==> src/rtl/flex_counter_mc_pkg.sv <==
// Shared constants for the multi-channel flex counter bank.
package flex_counter_mc_pkg;
  localparam logic DIR_UP       = 1'b0;
  localparam logic DIR_DOWN     = 1'b1;
  localparam int   DEF_CNT_BITS = 8;
  localparam int   DEF_NUM_CH   = 4;
endpackage

==> src/rtl/flex_counter_ch.sv <==
// One counter channel: count, checkpoint and registered rollover flag.
// Priority is clear > revert > step > hold; rollover_val of 0 freezes stepping.
module flex_counter_ch
  import flex_counter_mc_pkg::*;
#(
  parameter int W = DEF_CNT_BITS
) (
  input  logic         clk,
  input  logic         n_rst,
  input  logic         clear,
  input  logic         count_enable,
  input  logic         count_down,
  input  logic         save_count,
  input  logic         revert_count,
  input  logic [W-1:0] rollover_val,
  output logic [W-1:0] count_out,
  output logic         rollover_flag
);

  logic [W-1:0] ckpt;
  logic [W-1:0] step_count;
  logic [W-1:0] next_count;
  logic         next_flag;

  always_comb begin
    step_count = count_out;
    next_count = count_out;
    next_flag  = 1'b0;

    // Terminal compares keep the sequence inside 1..R, so no modular wrap occurs.
    if (count_down == DIR_UP)
      step_count = (count_out >= rollover_val) ? W'(1) : count_out + W'(1);
    else
      step_count = ((count_out <= W'(1)) || (count_out > rollover_val)) ?
                   rollover_val : count_out - W'(1);

    if (clear)
      next_count = '0;
    else if (revert_count)
      next_count = ckpt;
    else if (count_enable && (rollover_val != '0))
      next_count = step_count;

    if (rollover_val != '0) begin
      if (count_down == DIR_DOWN)
        next_flag = (next_count == W'(1));
      else
        next_flag = (next_count == rollover_val) && !clear;
    end
  end

  always_ff @(posedge clk or negedge n_rst) begin
    if (!n_rst) begin
      count_out     <= '0;
      rollover_flag <= 1'b0;
      ckpt          <= '0;
    end else begin
      count_out     <= next_count;
      rollover_flag <= next_flag;
      // Sampling the pre-edge count makes save+revert a swap.
      if (save_count)
        ckpt <= count_out;
    end
  end

endmodule

==> src/rtl/flex_counter_mc.sv <==
// Bank of NUM_CH flex counters with optional atomic snapshot readback.
// Snapshot bank present only when FLEX_COUNTER_MC_SNAPSHOT_EN is defined.
module flex_counter_mc
  import flex_counter_mc_pkg::*;
#(
  parameter int NUM_CNT_BITS = DEF_CNT_BITS,
  parameter int NUM_CH       = DEF_NUM_CH
) (
  input  logic                           clk,
  input  logic                           n_rst,
  input  logic [NUM_CH-1:0]              clear,
  input  logic [NUM_CH-1:0]              count_enable,
  input  logic [NUM_CH-1:0]              count_down,
  input  logic [NUM_CH-1:0]              save_count,
  input  logic [NUM_CH-1:0]              revert_count,
  input  logic [NUM_CH*NUM_CNT_BITS-1:0] rollover_val,
  output logic [NUM_CH*NUM_CNT_BITS-1:0] count_out,
  output logic [NUM_CH-1:0]              rollover_flag,
  input  logic                           snap_req,
  output logic                           snap_valid,
  output logic [NUM_CH*NUM_CNT_BITS-1:0] snap_data
);

  for (genvar i = 0; i < NUM_CH; i++) begin : g_ch
    flex_counter_ch #(.W(NUM_CNT_BITS)) u_ch (
      .clk          (clk),
      .n_rst        (n_rst),
      .clear        (clear[i]),
      .count_enable (count_enable[i]),
      .count_down   (count_down[i]),
      .save_count   (save_count[i]),
      .revert_count (revert_count[i]),
      .rollover_val (rollover_val[i*NUM_CNT_BITS +: NUM_CNT_BITS]),
      .count_out    (count_out[i*NUM_CNT_BITS +: NUM_CNT_BITS]),
      .rollover_flag(rollover_flag[i])
    );
  end

`ifdef FLEX_COUNTER_MC_SNAPSHOT_EN
  // All channels are captured from the same pre-edge count_out vector.
  always_ff @(posedge clk or negedge n_rst) begin
    if (!n_rst) begin
      snap_valid <= 1'b0;
      snap_data  <= '0;
    end else begin
      snap_valid <= snap_req;
      if (snap_req)
        snap_data <= count_out;
    end
  end
`else
  logic unused_snap_req;
  assign unused_snap_req = snap_req;
  assign snap_valid      = 1'b0;
  assign snap_data       = '0;
`endif

endmodule

==> config.mk <==
export PLATFORM = ihp-sg13g2
export DESIGN_NAME = flex_counter_mc
export DESIGN_NICKNAME = d
export VERILOG_FILES = /design/src/rtl/flex_counter_mc_pkg.sv /design/src/rtl/flex_counter_ch.sv /design/src/rtl/flex_counter_mc.sv
export SDC_FILE = /design/constraint.sdc
export NUM_CORES = 1
export LEC_CHECK = 0
export ABC_AREA = 1
export BUFFER_PORTS_ARGS = -buffer_cell sg13g2_buf_2
export CORE_MARGIN = 22
export CORE_UTILIZATION = 55
export CTS_CLUSTER_DIAMETER = 120
export DETAILED_ROUTE_END_ITERATION = 10
export MAX_ROUTING_LAYER = Metal4
export PLACE_DENSITY = 0.77
export SLEW_MARGIN = 20
export SYNTH_ARGS = -nofsm -noshare
export SYNTH_HDL_FRONTEND = slang
export SYNTH_SLANG_ARGS = --single-unit
==> constraint.sdc <==
create_clock -name clk -period 2.65 [get_ports clk]
set_input_delay 0.1325 -clock clk [delete_from_list [all_inputs] [get_ports clk]]
set_output_delay 0.1325 -clock clk [all_outputs]
set_load 0.05 [all_outputs]
==> metrics list, run 1 <==
- The tree built by TritonCTS fans out to 68 sinks.
- The path with the worst hold slack has its endpoint at g_ch[3].u_ch.ckpt[6].
- Post-detailed-placement half-perimeter wirelength: 20.3 mm
- In the finished design, the share of the clock period the worst path needs comes to 0.755.
- Number of antenna repair diodes: 0
- The worst path in the final design needs a cycle of ~2000 ps, including I/O delays and setup.
* Synthesized flop and latch total: 68
- Via count of the routed design: between 6000 and 7000
* Finish-stage setup viols: 0
* H-tree depth: 4
- The detailed router put a total of 13.0 mm of wire on Metal2.
* Count of warnings emitted by yosys: 1
- Global route overflow: 0
* First-pass GRT wire length: approximately 40 mm
- Overall routing resource usage: 0.118
- TritonCTS built the clock tree.
- The max-fanout violation count is 1.
- Normalized max-slew margin: 0.830
- Row count: 40
* Chain of cells forming the critical path: inv_1 > nand3_1 > nor3_1 > nand3_1 > nand2_2 > buf_1 > nand2b_2 > nand3_1 > nand2_2 > nand2_2 > nand2_2 > inv_1 > nand3_1 > nor3_1 > nand2_1 > a21oi_2
* Setup repair after global routing missed its margin: false
- Root Buffer Master: buf_8
- The path class of the tightest hold or removal check is in -> reg.
* Transition time at the pin with the least slew margin: 426 ps
- Die width: a little under 200 microns
- Worst-skew pair later-pin latency: 290 ps
* Accumulated negative setup slack: 0 ps
* Origin of the critical flop-to-flop path: g_ch[0].u_ch.count_out[5]
- The checks that failed: max-fanout violations.
* Post-detailed-route via-to-cell ratio: 5.46
- CP peak stage delay: 310 ps
- Including well taps, the total number of placed cells is around 1200.
* Number of distinct library cell variants in the gate-level netlist after synthesis: 33
- At the end of routability-driven placement, the weighted congestion stood at 0.669.
* Initial antenna violation count: 0
* Final Non-Filler Cells: 1193
- Placeable core region: 22900 sq um
* Max-cap check violation count: 0
* Detailed-routed wire length on Metal4: ~500 microns
- During tapcell insertion the tool placed 0 well taps.
* Total detailed-routing wirelength: approximately 24 mm
- For flop-to-flop paths, the worst setup slack is 650 ps.
- For this run, design rule violations remaining after detail routing come to 0.
* Worst endpoint data arrival time: 2160 ps
- Endpoint of the lowest-slack register-to-register path: g_ch[0].u_ch.rollover_flag
- Ports placed on the boundary: 124
- Biggest fanout along the worst timing path: 8
- The die is around 200 microns tall.
- Post-detailed-route count of antenna-violating nets: 0
- Input and output buffers added on the ports amount to 89.
- In this run the most critical hold path is launched from save_count[3].
- The max-slew violation count came to 0.
- The flow ran to the end, but the final reports show violations.
- Pleak: 0.638 uW
* Routed wl Metal3: 10.8 mm
- Fraction of layout cells with a size suffix above 1: 0.232
- Data required time of the worst path: 2810 ps
- After clock tree synthesis, the setup repair step added 0 buffers.
* Reg2Reg Depth: 16
- Crit path max-delay family: simple AND/OR/NAND/NOR gates
* Number of buffers created by CTS: 17
* Vias in the first global route: 6635
* Clock Tree Buf Depth: 2
- By startpoint and endpoint, the worst setup path is classified as reg -> reg.
- The total count of hold-check failures in the final report was 0.
- Dividing the detail-routed wire length by the instance count gives 20.4 microns.
- Max Freq: 500 MHz
- Synthesis produced a netlist whose cell count is 1093.
- Maximum clock skew at final layout: 3.10 ps
- For this configuration, the core starts out at a cell density of 0.556.
* Total power density per cell area: 269 nW/um^2
* Number of search-and-repair iterations in the first detailed-routing pass: 4
- Synth-to-layout area growth: 7.85%
* Hold path cells: 2
- Avg Inst Size Synth: 11.7 sq um
- Entering global routing, the biggest net connects 17 pins.
- The slowest stage of the critical path is the nand3_1 cell.
- In this run, post-CTS repair resized a total of 0 instances.
- Buffers and inverters on the worst path: 3
- Worst supply voltage drop on vdd: 6.32 mV
- Crit path capture type: flop
* Violation count after the first detailed-route iteration: approximately 350
- Post-synthesis sequential area ratio: 0.261
* Area of the mapped netlist: about 13000 sq um
- Die area: ~38000 sq um
* Element type at the critical path start: flop
- Clock-pin slew of the registers on the worst-case setup and hold paths: 30 ps
- Number of nets in the finished design: 1238
## cell type report
class                   instances  area (sq um)
flip-flops and latches         68          3330
tie cells                      33           240
clock inverters                12          65.3
multi-input cells             784          7300
clock buffers                  17           749
repair buffers                139          1180
fillers                      1348          9190
inverters                     140           873
## report_power, final
| part | total, uW | internal, uW | switching (uW) |
|---|---|---|---|
| logic | 855 | 289 | 566 |
| registers | 1570 | 1500 | 67.2 |
| clock network | 1270 | 914 | 352 |
| total | 3690 | 2700 | 985 |
## cell usage after synthesis (all sizes together)
library cell	instances	share of area
a21oi	82	0.060
nand2b	14	0.011
nand4	20	0.017
nor3	14	0.011
o21ai	43	0.031
tielo	1	0.00057
dfrbpq	68	0.26
nor2	87	0.060
buf	100	0.096
xor2	5	0.0057
nor2b	9	0.0070
nand3	98	0.070
xnor2	55	0.063
nand2	339	0.22
nand3b	2	0.0020
and2	1	0.00071
nor4	13	0.014
a22oi	2	0.0017
inv	140	0.068
## registers in the layout, indices dropped and copies added (netlist names)
name,cells
g_ch.u_ch.count_out,32
g_ch.u_ch.rollover_flag,4
g_ch.u_ch.ckpt,32
## cell usage in the layout (no fill, tap or decap), types with 10 or more instances in the layout
cell / count
nor4_1: 10
tielo: 33
nand2_1: 242
buf_16: 16
inv_2: 13
buf_1: 49
nor2_2: 36
nand2_2: 97
nand2b_1: 11
xnor2_1: 55
inv_1: 127
nor2_1: 51
nor3_1: 13
buf_2: 89
nand4_1: 20
dfrbpq_1: 68
nand3_1: 98
o21ai_1: 43
a21oi_1: 78
## layer usage
metal / up-vias / global-route usage / part of all wire
Metal2: 2806 / 0.213 / 0.53
Metal3: 92 / 0.136 / 0.44
Metal5: - / - / 0
Metal4: 0 / 0 / 0.021
Metal1: 3615 / - / -
## timing repair
| action | CTS | global route |
|---|---|---|
| hold endpoints to repair | 1 | 0 |
| hold buffers | 1 | 0 |
| setup endpoints to repair | 0 | 0 |
## how the worst max path moves through the flow
stage | start | endpoint | slack [ps] | cells after the start
after floorplan | g_ch[2].u_ch.count_out[6] | g_ch[2].u_ch.rollover_flag | 890 | 22
after detailed placement | g_ch[0].u_ch.count_out[5] | g_ch[0].u_ch.rollover_flag | 630 | 16
after global placement | g_ch[0].u_ch.count_out[5] | g_ch[0].u_ch.rollover_flag | 690 | 16
after CTS | g_ch[0].u_ch.count_out[5] | g_ch[0].u_ch.rollover_flag | 610 | 16
after global routing | g_ch[0].u_ch.count_out[5] | g_ch[0].u_ch.rollover_flag | 380 | 16
final | g_ch[0].u_ch.count_out[5] | g_ch[0].u_ch.rollover_flag | 650 | 16
## cells by family after synthesis
| logic type | after synthesis | share of synthesized area |
|---|---|---|
| AOI/OAI and AO/OA | 127 | 0.0924 |
| xor gates and xnor gates | 60 | 0.0683 |
| buffers and inverters | 240 | 0.165 |
| DFF | 68 | 0.261 |
| other | 1 | 0.000570 |
| and+or+nand+nor | 597 | 0.413 |
## stage by stage
stage | setup slack [ps] | hold slack, ps | total power (uW) | utilization | area [sq um]
6_report | 649 | 22.1 | 3690 | 0.599 | 13700
5_1_grt | 384 | 8.07 | 3860 | 0.599 | 13700
4_1_cts | 615 | 5.50 | 3710 | 0.599 | 13700
3_5_place_dp | 628 | 283 | 2430 | 0.563 | 12900
3_3_place_gp | 690 | 282 | 2410 | 0.563 | 12900
2_1_floorplan | 892 | 230 | 2300 | - | 13000
(Power assumes the default switching activity.)
==> inputs of run 2 (changes only) <==
Settings changed: CORE_UTILIZATION 55 to 54, PLACE_DENSITY 0.77 to 0.79.
Clock period 2.65 ns to 1.8 ns, I/O delays scaled along.
==> run 2 against run 1 <==
Compared with the run above:
- the run ends with max-fanout violations, negative setup slack unresolved
- power rose by 52%
- critical path depth rose by 5
- hold slack improved by 12 ps
- maximum frequency rose by 10%
- clock-buffer cell count did not move
- final cell count rose by 6.2%
- utilization rose by 3.0 points
- non-clock buffer count rose by 74
- clock power rose by 48%
- clock skew rose by 3.6 ps
- via count rose by 5.3%
- critical endpoint unchanged
==> metrics list, run 2 (synthesized netlist as in run 1, its figures left out) <==
- The mean number of vias per cell was 5.41 (was 5.46).
* CP peak stage delay: 220 ps (was 310 ps)
* Initial standard-cell utilization of the core: 0.550 (was 0.556)
* Post-detailed-placement half-perimeter wirelength: 21.5 mm (was 20.3 mm)
- Crit path capture type: flop (unchanged)
* Overall routing resource usage: 0.124 (was 0.118)
- The number of clock buffers inserted by TritonCTS is 17 (unchanged).
- Clock sink count: 68 (unchanged)
- Result of the run: complete, but fails checks (unchanged)
- The post-CTS clock slew at the launch and capture registers of the worst setup and hold paths is 30 ps (about the same).
- The instance count along the most critical hold path is 4 (was 2).
- Biggest fanout along the worst timing path: 5 (was 8)
- The max-fanout violation count is 1 (unchanged).
- The aggregate global routing overflow is 0 (unchanged).
- The kind of cell adding the most delay to the critical path is simple AND/OR/NAND/NOR gates (unchanged).
- Initial antenna violation count: 0 (unchanged)
- The clock latency of the later-clocked register in the worst-skew pair came to 290 ps (about the same).
- The max-slew violation count came to 0 (unchanged).
- Data required time of the worst path: 1970 ps (was 2810 ps)
* Crit path max-delay cell type: dfrbpq_2 (was nand3_1)
- Via count of the routed design: 6856 (was 6513)
- Final hold violations: 0 (unchanged)
- Number of nets in the finished design: 1312 (was 1238)
- Routed wirelength normalized by instance count: 20.7 microns (was 20.4 microns)
- The final standard cell utilization of the core is 0.629 (was 0.599).
* Fill cells: 1340 (was 1348)
* Worst supply voltage drop on vdd: 3.88 mV (was 6.32 mV)
- The static leakage power was 0.606 uW (was 0.638 uW).
- Register-to-Register Setup Slack: -10 ps (was 650 ps)
- The floorplan die height is 198 microns (was 196 microns).
- The level count of the clock H-tree came to 4 (unchanged).
* Buffers and inverters on the worst path: 3 (unchanged)
- Placer's final routability congestion estimate: 0.677 (was 0.669)
* Minimum clock period after layout: 1810 ps (was 2000 ps)
- Chain of cells forming the critical path: inv_4 > nand2_2 > o21ai_1 > nor2_2 > inv_2 > nor2_2 > nand2_2 > nand2_2 > nand2_2 > buf_8 > nand3_1 > nand3_1 > nand2_1 > nand2_2 > nand2_2 > nand2_2 > xnor2_1 > nand2_1 > nor2_2 > nand2_2 > a21oi_2 (was inv_1 > nand3_1 > nor3_1 > nand3_1 > nand2_2 > buf_1 > nand2b_2 > nand3_1 > nand2_2 > nand2_2 > nand2_2 > inv_1 > nand3_1 > nor3_1 > nand2_1 > a21oi_2)
- Clock tree from TritonCTS: done (unchanged)
- Violation count after the first detailed-route iteration: 365 (was 353)
* Class of the tightest hold or removal check: in -> reg (unchanged)
- Hold Slack: 33.6 ps (was 22.1 ps)
- Vias in the first global route: 6999 (was 6635)
- The CTS root buffer was buf_8 (unchanged).
- Number of antenna repair diodes: 0 (unchanged)
- The category of the most critical setup path is reg -> reg (unchanged).
- The core footprint was 23200 sq um (was 22900 sq um).
* Maximum number of pins on one net before global-route repair: 17 (unchanged)
- The most numerous cell type found on the critical path is nand2_2.
- Endpoint of the worst hold-timing path: g_ch[3].u_ch.count_out[6] (was g_ch[3].u_ch.ckpt[6])
* Total detailed-routing wirelength: 26.2 mm (was 24.4 mm)
- The endpoint arrival time on the critical path is 1980 ps (was 2160 ps).
* Finish-stage setup viols: 1 (was 0)
- Cell Count Post-Placement: 1210 (was 1163)
* Violations in the final reports: max-fanout violations, negative setup slack (was max-fanout violations)
* Pre-CTS worst setup slack: -43.1 ps (was 628 ps)
- The slew at the pin with the worst max-slew slack was 233 ps (was 426 ps).
- Die area: 39100 sq um (was 38500 sq um)
* Row count: 40 (unchanged)
* Fraction of layout cells with a size suffix above 1: 0.274 (was 0.232)
- Final Non-Filler Cells: 1267 (was 1193)
- Detailed-routed wire length on Metal4: 688 microns (was 501 microns)
* First-pass GRT wire length: 42.0 mm (was 39.9 mm)
* Well Taps: 0 (unchanged)
* Post-detailed-route count of antenna-violating nets: 0 (unchanged)
- Element type at the critical path start: flop (unchanged)
- Number of search-and-repair iterations in the first detailed-routing pass: 5 (was 4)
- Setup repair after global routing missed its margin: true (was false)
- The Metal2 layer wirelength in the final routing came to 14.0 mm (was 13.0 mm).
* Normalized max-slew margin: 0.907 (was 0.830)
* # port buffers: 89 (unchanged)
- The maximum clock skew at final layout is 6.68 ps (was 3.10 ps).
- Most frequent standard cell in the layout excluding fill and tap cells: nand2_1 (unchanged)
- The final period utilization was 1.01 (was 0.755).
* Endpoint of the lowest-slack register-to-register path: g_ch[0].u_ch.rollover_flag (unchanged)
- Leading registers by flop count: g_ch.u_ch.ckpt x32, g_ch.u_ch.count_out x32, g_ch.u_ch.rollover_flag x4 (unchanged).
- Leading cell types in the layout, fill and taps excluded: 224 x nand2_1, 123 x inv_1, 115 x nand2_2 (was 242 x nand2_1, 127 x inv_1, 98 x nand3_1).
* Synth-to-layout area growth: 14.4% (was 7.85%)
* Ports placed on the boundary: 124 (unchanged)
* Origin of the critical flop-to-flop path: g_ch[0].u_ch.count_out[7] (was g_ch[0].u_ch.count_out[5])
- The total of max-cap violations was 0 (unchanged).
- The maximum clock insertion buffer count came to 2 (unchanged).
- The wire length on Metal3 is 11.4 mm (was 10.8 mm).
* DRC violations left: 0 (unchanged)
- The worst-case reg-to-reg path depth was 21 (was 16).
* Max Freq: 552 MHz (was 500 MHz)
- The startpoint of the tightest hold check path is clear[3] (was save_count[3]).
- Post-route setup slack: -12.8 ps (was 649 ps)
- The total power divided by cell area was 384 nW/um^2 (was 269 nW/um^2).
* Die width: 198 microns (was 196 microns)
## run 2: repair_timing
item,4_1_cts,5_1_grt
hold buffers,4,0
resized for setup,5,60
gates cloned,0,0
setup buffers,0,24
hold endpoints to repair,6,0
pin swaps,0,34
setup endpoints to repair,2,4
## run 2: how the worst max path moves through the flow
| stage | from | endpoint | slack, ps | cells past startpoint |
|---|---|---|---|---|
| 3_5_place_dp | g_ch[0].u_ch.count_out[7] | g_ch[0].u_ch.rollover_flag | -40 | 21 |
| 4_1_cts | g_ch[1].u_ch.count_out[1] | g_ch[1].u_ch.rollover_flag | 9 | 17 |
| 6_report | g_ch[0].u_ch.count_out[7] | g_ch[0].u_ch.rollover_flag | -10 | 21 |
| 3_3_place_gp | g_ch[1].u_ch.count_out[0] | g_ch[1].u_ch.rollover_flag | 50 | 17 |
| 5_1_grt | g_ch[0].u_ch.count_out[7] | g_ch[0].u_ch.rollover_flag | -160 | 21 |
| 2_1_floorplan | g_ch[2].u_ch.count_out[6] | g_ch[2].u_ch.rollover_flag | 40 | 22 |
## run 2: area by class of cell
class	count	area, sq um	area share
sequential	68	3370	0.232
multi-input combinational	784	7440	0.510
timing repair buffer	213	1830	0.125
clock buffer	17	749	0.0514
clock inverter	12	65.3	0.00448
inverter	140	884	0.0606
tie	33	240	0.0164
## run 2: per-layer routing
layer	track usage	part of all wire
Metal2	0.224	0.54
Metal3	0.142	0.44
Metal4	0.00160	0.026
Metal5	-	0
## run 2: tightest hold or removal path, cell delays in order
cell	delay (ps)
buf_2	60
a21oi_1	50
nand2_2	50
inv_1	30
## run 2: power by group
group	internal (uW)	switching [uW]
clock network	1350	534
registers	2230	80.3
logic	510	903
## run 2: per-stage QoR
step / power [uW] / setup TNS [ps] / cell area, sq um
finish: 5600 / -12.8 / 14600
floorplan: 3380 / 0 / 13000
detailed placement: 3630 / -43.1 / 13300
CTS: 5540 / 0 / 14200
global route: 5860 / -284 / 14600
global placement: 3610 / 0 / 13300
==> inputs of run 3 (changes only) <==
Settings changed: CAP_MARGIN from default to 30, CORE_UTILIZATION 54 to 55, CTS_CLUSTER_DIAMETER 120 to 150, PLACE_DENSITY 0.79 to 0.77.
Clock period 1.8 ns to 1.78 ns, I/O delays scaled along.
==> run 3 against run 2 <==
Compared with the run above:
- the run ends with max-fanout violations unresolved
- setup slack improved by 52 ps
- final area grew 2.5%
- first-iteration DRC count grew 3.6%
- register-to-register slack improved by 50 ps
- sequential power hardly changed
- sequential cell count did not move
- hold slack worse by 4.9 ps
- largest cell class unchanged
- clock skew is 3.6 ps lower
==> metrics list, run 3 (synthesized netlist as in run 1, its figures left out) <==
* Clock sink count: 68 (unchanged)
* Max-cap check violation count: 0 (unchanged)
* Clock network fraction of total power: 0.334 (was 0.336)
- Origin of the worst min-delay path: clear[2] (was clear[3])
- The placed wire-length estimate after detailed placement was 21.9 mm (was 21.5 mm).
* Die Ht: 196 microns (was 198 microns)
- The worst-case reg-to-reg path depth was 21 (unchanged).
- The number of tap cells added at floorplan is 0 (unchanged).
- Total stage count of the critical path: 21 (unchanged)
* Post-detailed-route count of antenna-violating nets: 0 (unchanged)
- Number of search-and-repair iterations in the first detailed-routing pass: 5 (unchanged)
- The kind of cell adding the most delay to the critical path was simple AND/OR/NAND/NOR gates (unchanged).
- The combinational power share came to 0.259 (was 0.252).
- The final routed wire length divided by cell count is 20.6 microns (was 20.7 microns).
- Cell area after layout: 14900 sq um (was 14600 sq um)
* Violations in the final reports: max-fanout violations (was max-fanout violations, negative setup slack)
* Violation count after the first detailed-route iteration: 378 (was 365)
- The slack of the critical path came to 39.4 ps (was -12.8 ps).
- The capturing point of the worst reg2reg path was g_ch[0].u_ch.rollover_flag (unchanged).
- The proportion of power drawn by flip-flops and latches was 0.407 (was 0.412).
- Sw Pwr: 1570 uW (was 1520 uW)
- Chain of cells forming the critical path: inv_4 > o21ai_1 > nor2_2 > buf_1 > a21oi_2 > nand2_2 > nand2_2 > nand2_2 > buf_1 > nand2b_2 > nand3_1 > nand2_2 > nand2_2 > buf_1 > nand3_1 > nand2_1 > nor2b_1 > nand2_1 > nor2_2 > nand2_2 > a21oi_2 (was inv_4 > nand2_2 > o21ai_1 > nor2_2 > inv_2 > nor2_2 > nand2_2 > nand2_2 > nand2_2 > buf_8 > nand3_1 > nand3_1 > nand2_1 > nand2_2 > nand2_2 > nand2_2 > xnor2_1 > nand2_1 > nor2_2 > nand2_2 > a21oi_2).
* DRC violations left: 0 (unchanged)
- Placer's final routability congestion estimate: 0.665 (was 0.677)
* Final hold violations: 0 (unchanged)
- Worst endpoint data arrival time: 1910 ps (was 1980 ps)
- Overall power of the completed layout: 5730 uW (was 5600 uW)
* Via count of the routed design: 7186 (was 6856)
- Setup repair after global routing missed its margin: true (unchanged)
- The max-fanout violation count came to 1 (unchanged).
- The beginning of the worst register-to-register path is g_ch[0].u_ch.count_out[6] (was g_ch[0].u_ch.count_out[7]).
- Worst supply voltage drop on vdd: 13.8 mV (was 3.88 mV)
* Clock-pin slew of the registers on the worst-case setup and hold paths: 30 ps (about the same)
- Result of the run: complete, but fails checks (unchanged)
- The dominant cell type by count on the critical path is nand2_2 (unchanged).
- The fraction of power spent switching nets came to 0.274 (was 0.271).
* Leading cell types in the layout, fill and taps excluded: 219 x nand2_1, 143 x buf_1, 124 x inv_1 (was 224 x nand2_1, 123 x inv_1, 115 x nand2_2)
- The buffering stage count on the worst path with inverters included was 4 (was 3).
- The total power divided by cell area came to 383 nW/um^2 (was 384 nW/um^2).
* Routed wl Metal3: 11.7 mm (was 11.4 mm)
- Finish-stage setup viols: 0 (was 1)
- The post-layout minimum cycle time is 1740 ps (was 1810 ps).
- Element type at the critical path start: flop (unchanged)
* Number of slew-limit violations in the final report: 0 (unchanged)
* Endpoint of the worst hold-timing path: g_ch[2].u_ch.count_out[0] (was g_ch[3].u_ch.count_out[6])
- Maximum number of pins on one net before global-route repair: 17 (unchanged)
- The proportion of layout cells with a drive suffix above 1 came to 0.277 (was 0.274).
* Internal Pwr Total: 4160 uW (was 4080 uW)
- Number of nets in the finished design: 1353 (was 1312)
* Total detailed-routing wirelength: 27.0 mm (was 26.2 mm)
- The maximum clock skew at final layout came to 3.07 ps (was 6.68 ps).
- The TritonCTS clock tree was done (unchanged).
- The maximum clock insertion buffer count is 2 (unchanged).
- The pre-CTS setup slack is -7.58 ps (was -43.1 ps).
- The most frequent standard cell in the layout excluding fill and tap cells was nand2_1 (unchanged).
* Cell Area, Placed: 13500 sq um (was 13300 sq um)
- Root Buffer Master: buf_8 (unchanged)
* Worst-skew pair later-pin latency: 290 ps (about the same)
- The critical-path cell with the highest stage delay is dfrbpq_2 (unchanged).
* # port buffers: 89 (unchanged)
* CP peak stage delay: 210 ps (was 220 ps)
* H-tree depth: 4 (unchanged)
- Overall routing resource usage: 0.129 (was 0.124)
- The kind of end point of the critical path is a flop (unchanged).
* Class of the tightest hold or removal check: in -> reg (unchanged)
* Die width: 196 microns (was 198 microns)
* Leading registers by flop count: g_ch.u_ch.ckpt x32, g_ch.u_ch.count_out x32, g_ch.u_ch.rollover_flag x4 (unchanged)
- The effective utilization at floorplan is 0.556 (was 0.550).
- The area growth from synthesis to layout was 17.2% (was 14.4%).
* First-pass GRT wire length: 43.2 mm (was 42.0 mm)
- Fin crit share: 0.978 (was 1.01)
- The number of clock buffers inserted by TritonCTS was 17 (unchanged).
* Pleak: 0.585 uW (was 0.606 uW)
- Post-detailed-route via-to-cell ratio: 5.49 (was 5.41)
* Hold Slack: 28.8 ps (was 33.6 ps)
- The Metal4 wire length was 845 microns (was 688 microns).
* Max Freq: 575 MHz (was 552 MHz)
- The initial antenna violation count is 0 (unchanged).
- The required arrival time at the worst endpoint is 1950 ps (was 1970 ps).
* Hold path cells: 4 (unchanged)
- Biggest fanout along the worst timing path: 7 (was 5)
- Normalized max-slew margin: 0.905 (was 0.907)
- Number of antenna repair diodes: 0 (unchanged)
- Die area: 38500 sq um (was 39100 sq um)
- The via count of the first global-routing pass is 7201 (was 6999).
* Register-to-Register Setup Slack: 40 ps (was -10 ps)
* Global route overflow: 0 (unchanged)
- The site row count came to 40 (unchanged).
- Ports placed on the boundary: 124 (unchanged)
- Core utilization of the finished layout: 0.651 (was 0.629)
- Wire length on Metal2: 14.4 mm (was 14.0 mm)
- The category of the most critical setup path is reg -> reg (unchanged).
* Transition time at the pin with the least slew margin: 237 ps (was 233 ps)
* Placeable core region: 22900 sq um (was 23200 sq um)
run 3: cell type report:
cell class	instances	area, sq um
clock inverters	12	65.3
repair buffers	254	2160
tie cells	33	240
clock buffers	17	749
flip-flops and latches	68	3380
inverters	140	882
fillers	1257	8000
multi-input cells	784	7470
run 3: how the worst max path moves through the flow:
stage | start | to | slack [ps]
6_report | g_ch[0].u_ch.count_out[6] | g_ch[0].u_ch.rollover_flag | 40
5_1_grt | g_ch[0].u_ch.count_out[6] | g_ch[0].u_ch.rollover_flag | -120
4_1_cts | g_ch[0].u_ch.count_out[3] | g_ch[0].u_ch.rollover_flag | 3
3_5_place_dp | g_ch[2].u_ch.count_out[5] | g_ch[2].u_ch.rollover_flag | -8
3_3_place_gp | g_ch[3].u_ch.count_out[2] | g_ch[3].u_ch.rollover_flag | 50
2_1_floorplan | g_ch[2].u_ch.count_out[6] | g_ch[2].u_ch.rollover_flag | 20
run 3: tightest hold or removal path: cells and delay by family:
kind,cells,cell delay [ps]
AO/OA/AOI/OAI,1,50
buffers and inverters,2,90
AND/OR/NAND/NOR,1,50
run 3: per-layer routing:
metal / global-route usage / up-vias / part of all wire
Metal5: - / - / 0
Metal4: 0 / 0 / 0.031
Metal3: 0.147 / 180 / 0.44
Metal2: 0.234 / 3170 / 0.53
Metal1: - / 3836 / -
run 3: repair_timing:
action / 4_1_cts / 5_1_grt
gates resized for setup: 2 / 77
hold endpoints to repair: 9 / 0
endpoints found under the setup margin: 1 / 4
setup buffers: 0 / 33
pin swaps: 0 / 32
hold buffers: 5 / 0
run 3: through the flow:
step	TNS, ps	cells
2_1_floorplan	0	1125
3_3_place_gp	0	1242
3_5_place_dp	-7.58	1242
4_1_cts	0	1276
5_1_grt	-328	1308
6_report	0	1308
run 3: power groups by stage:
stage          combinational (uW)  clock (uW)  sequential [uW]
3_5_place_dp                 1370           0             2330
3_3_place_gp                 1340           0             2330
2_1_floorplan                1020           0             2400
4_1_cts                      1380        1940             2320
5_1_grt                      1640        2000             2340
6_report                     1480        1910             2330
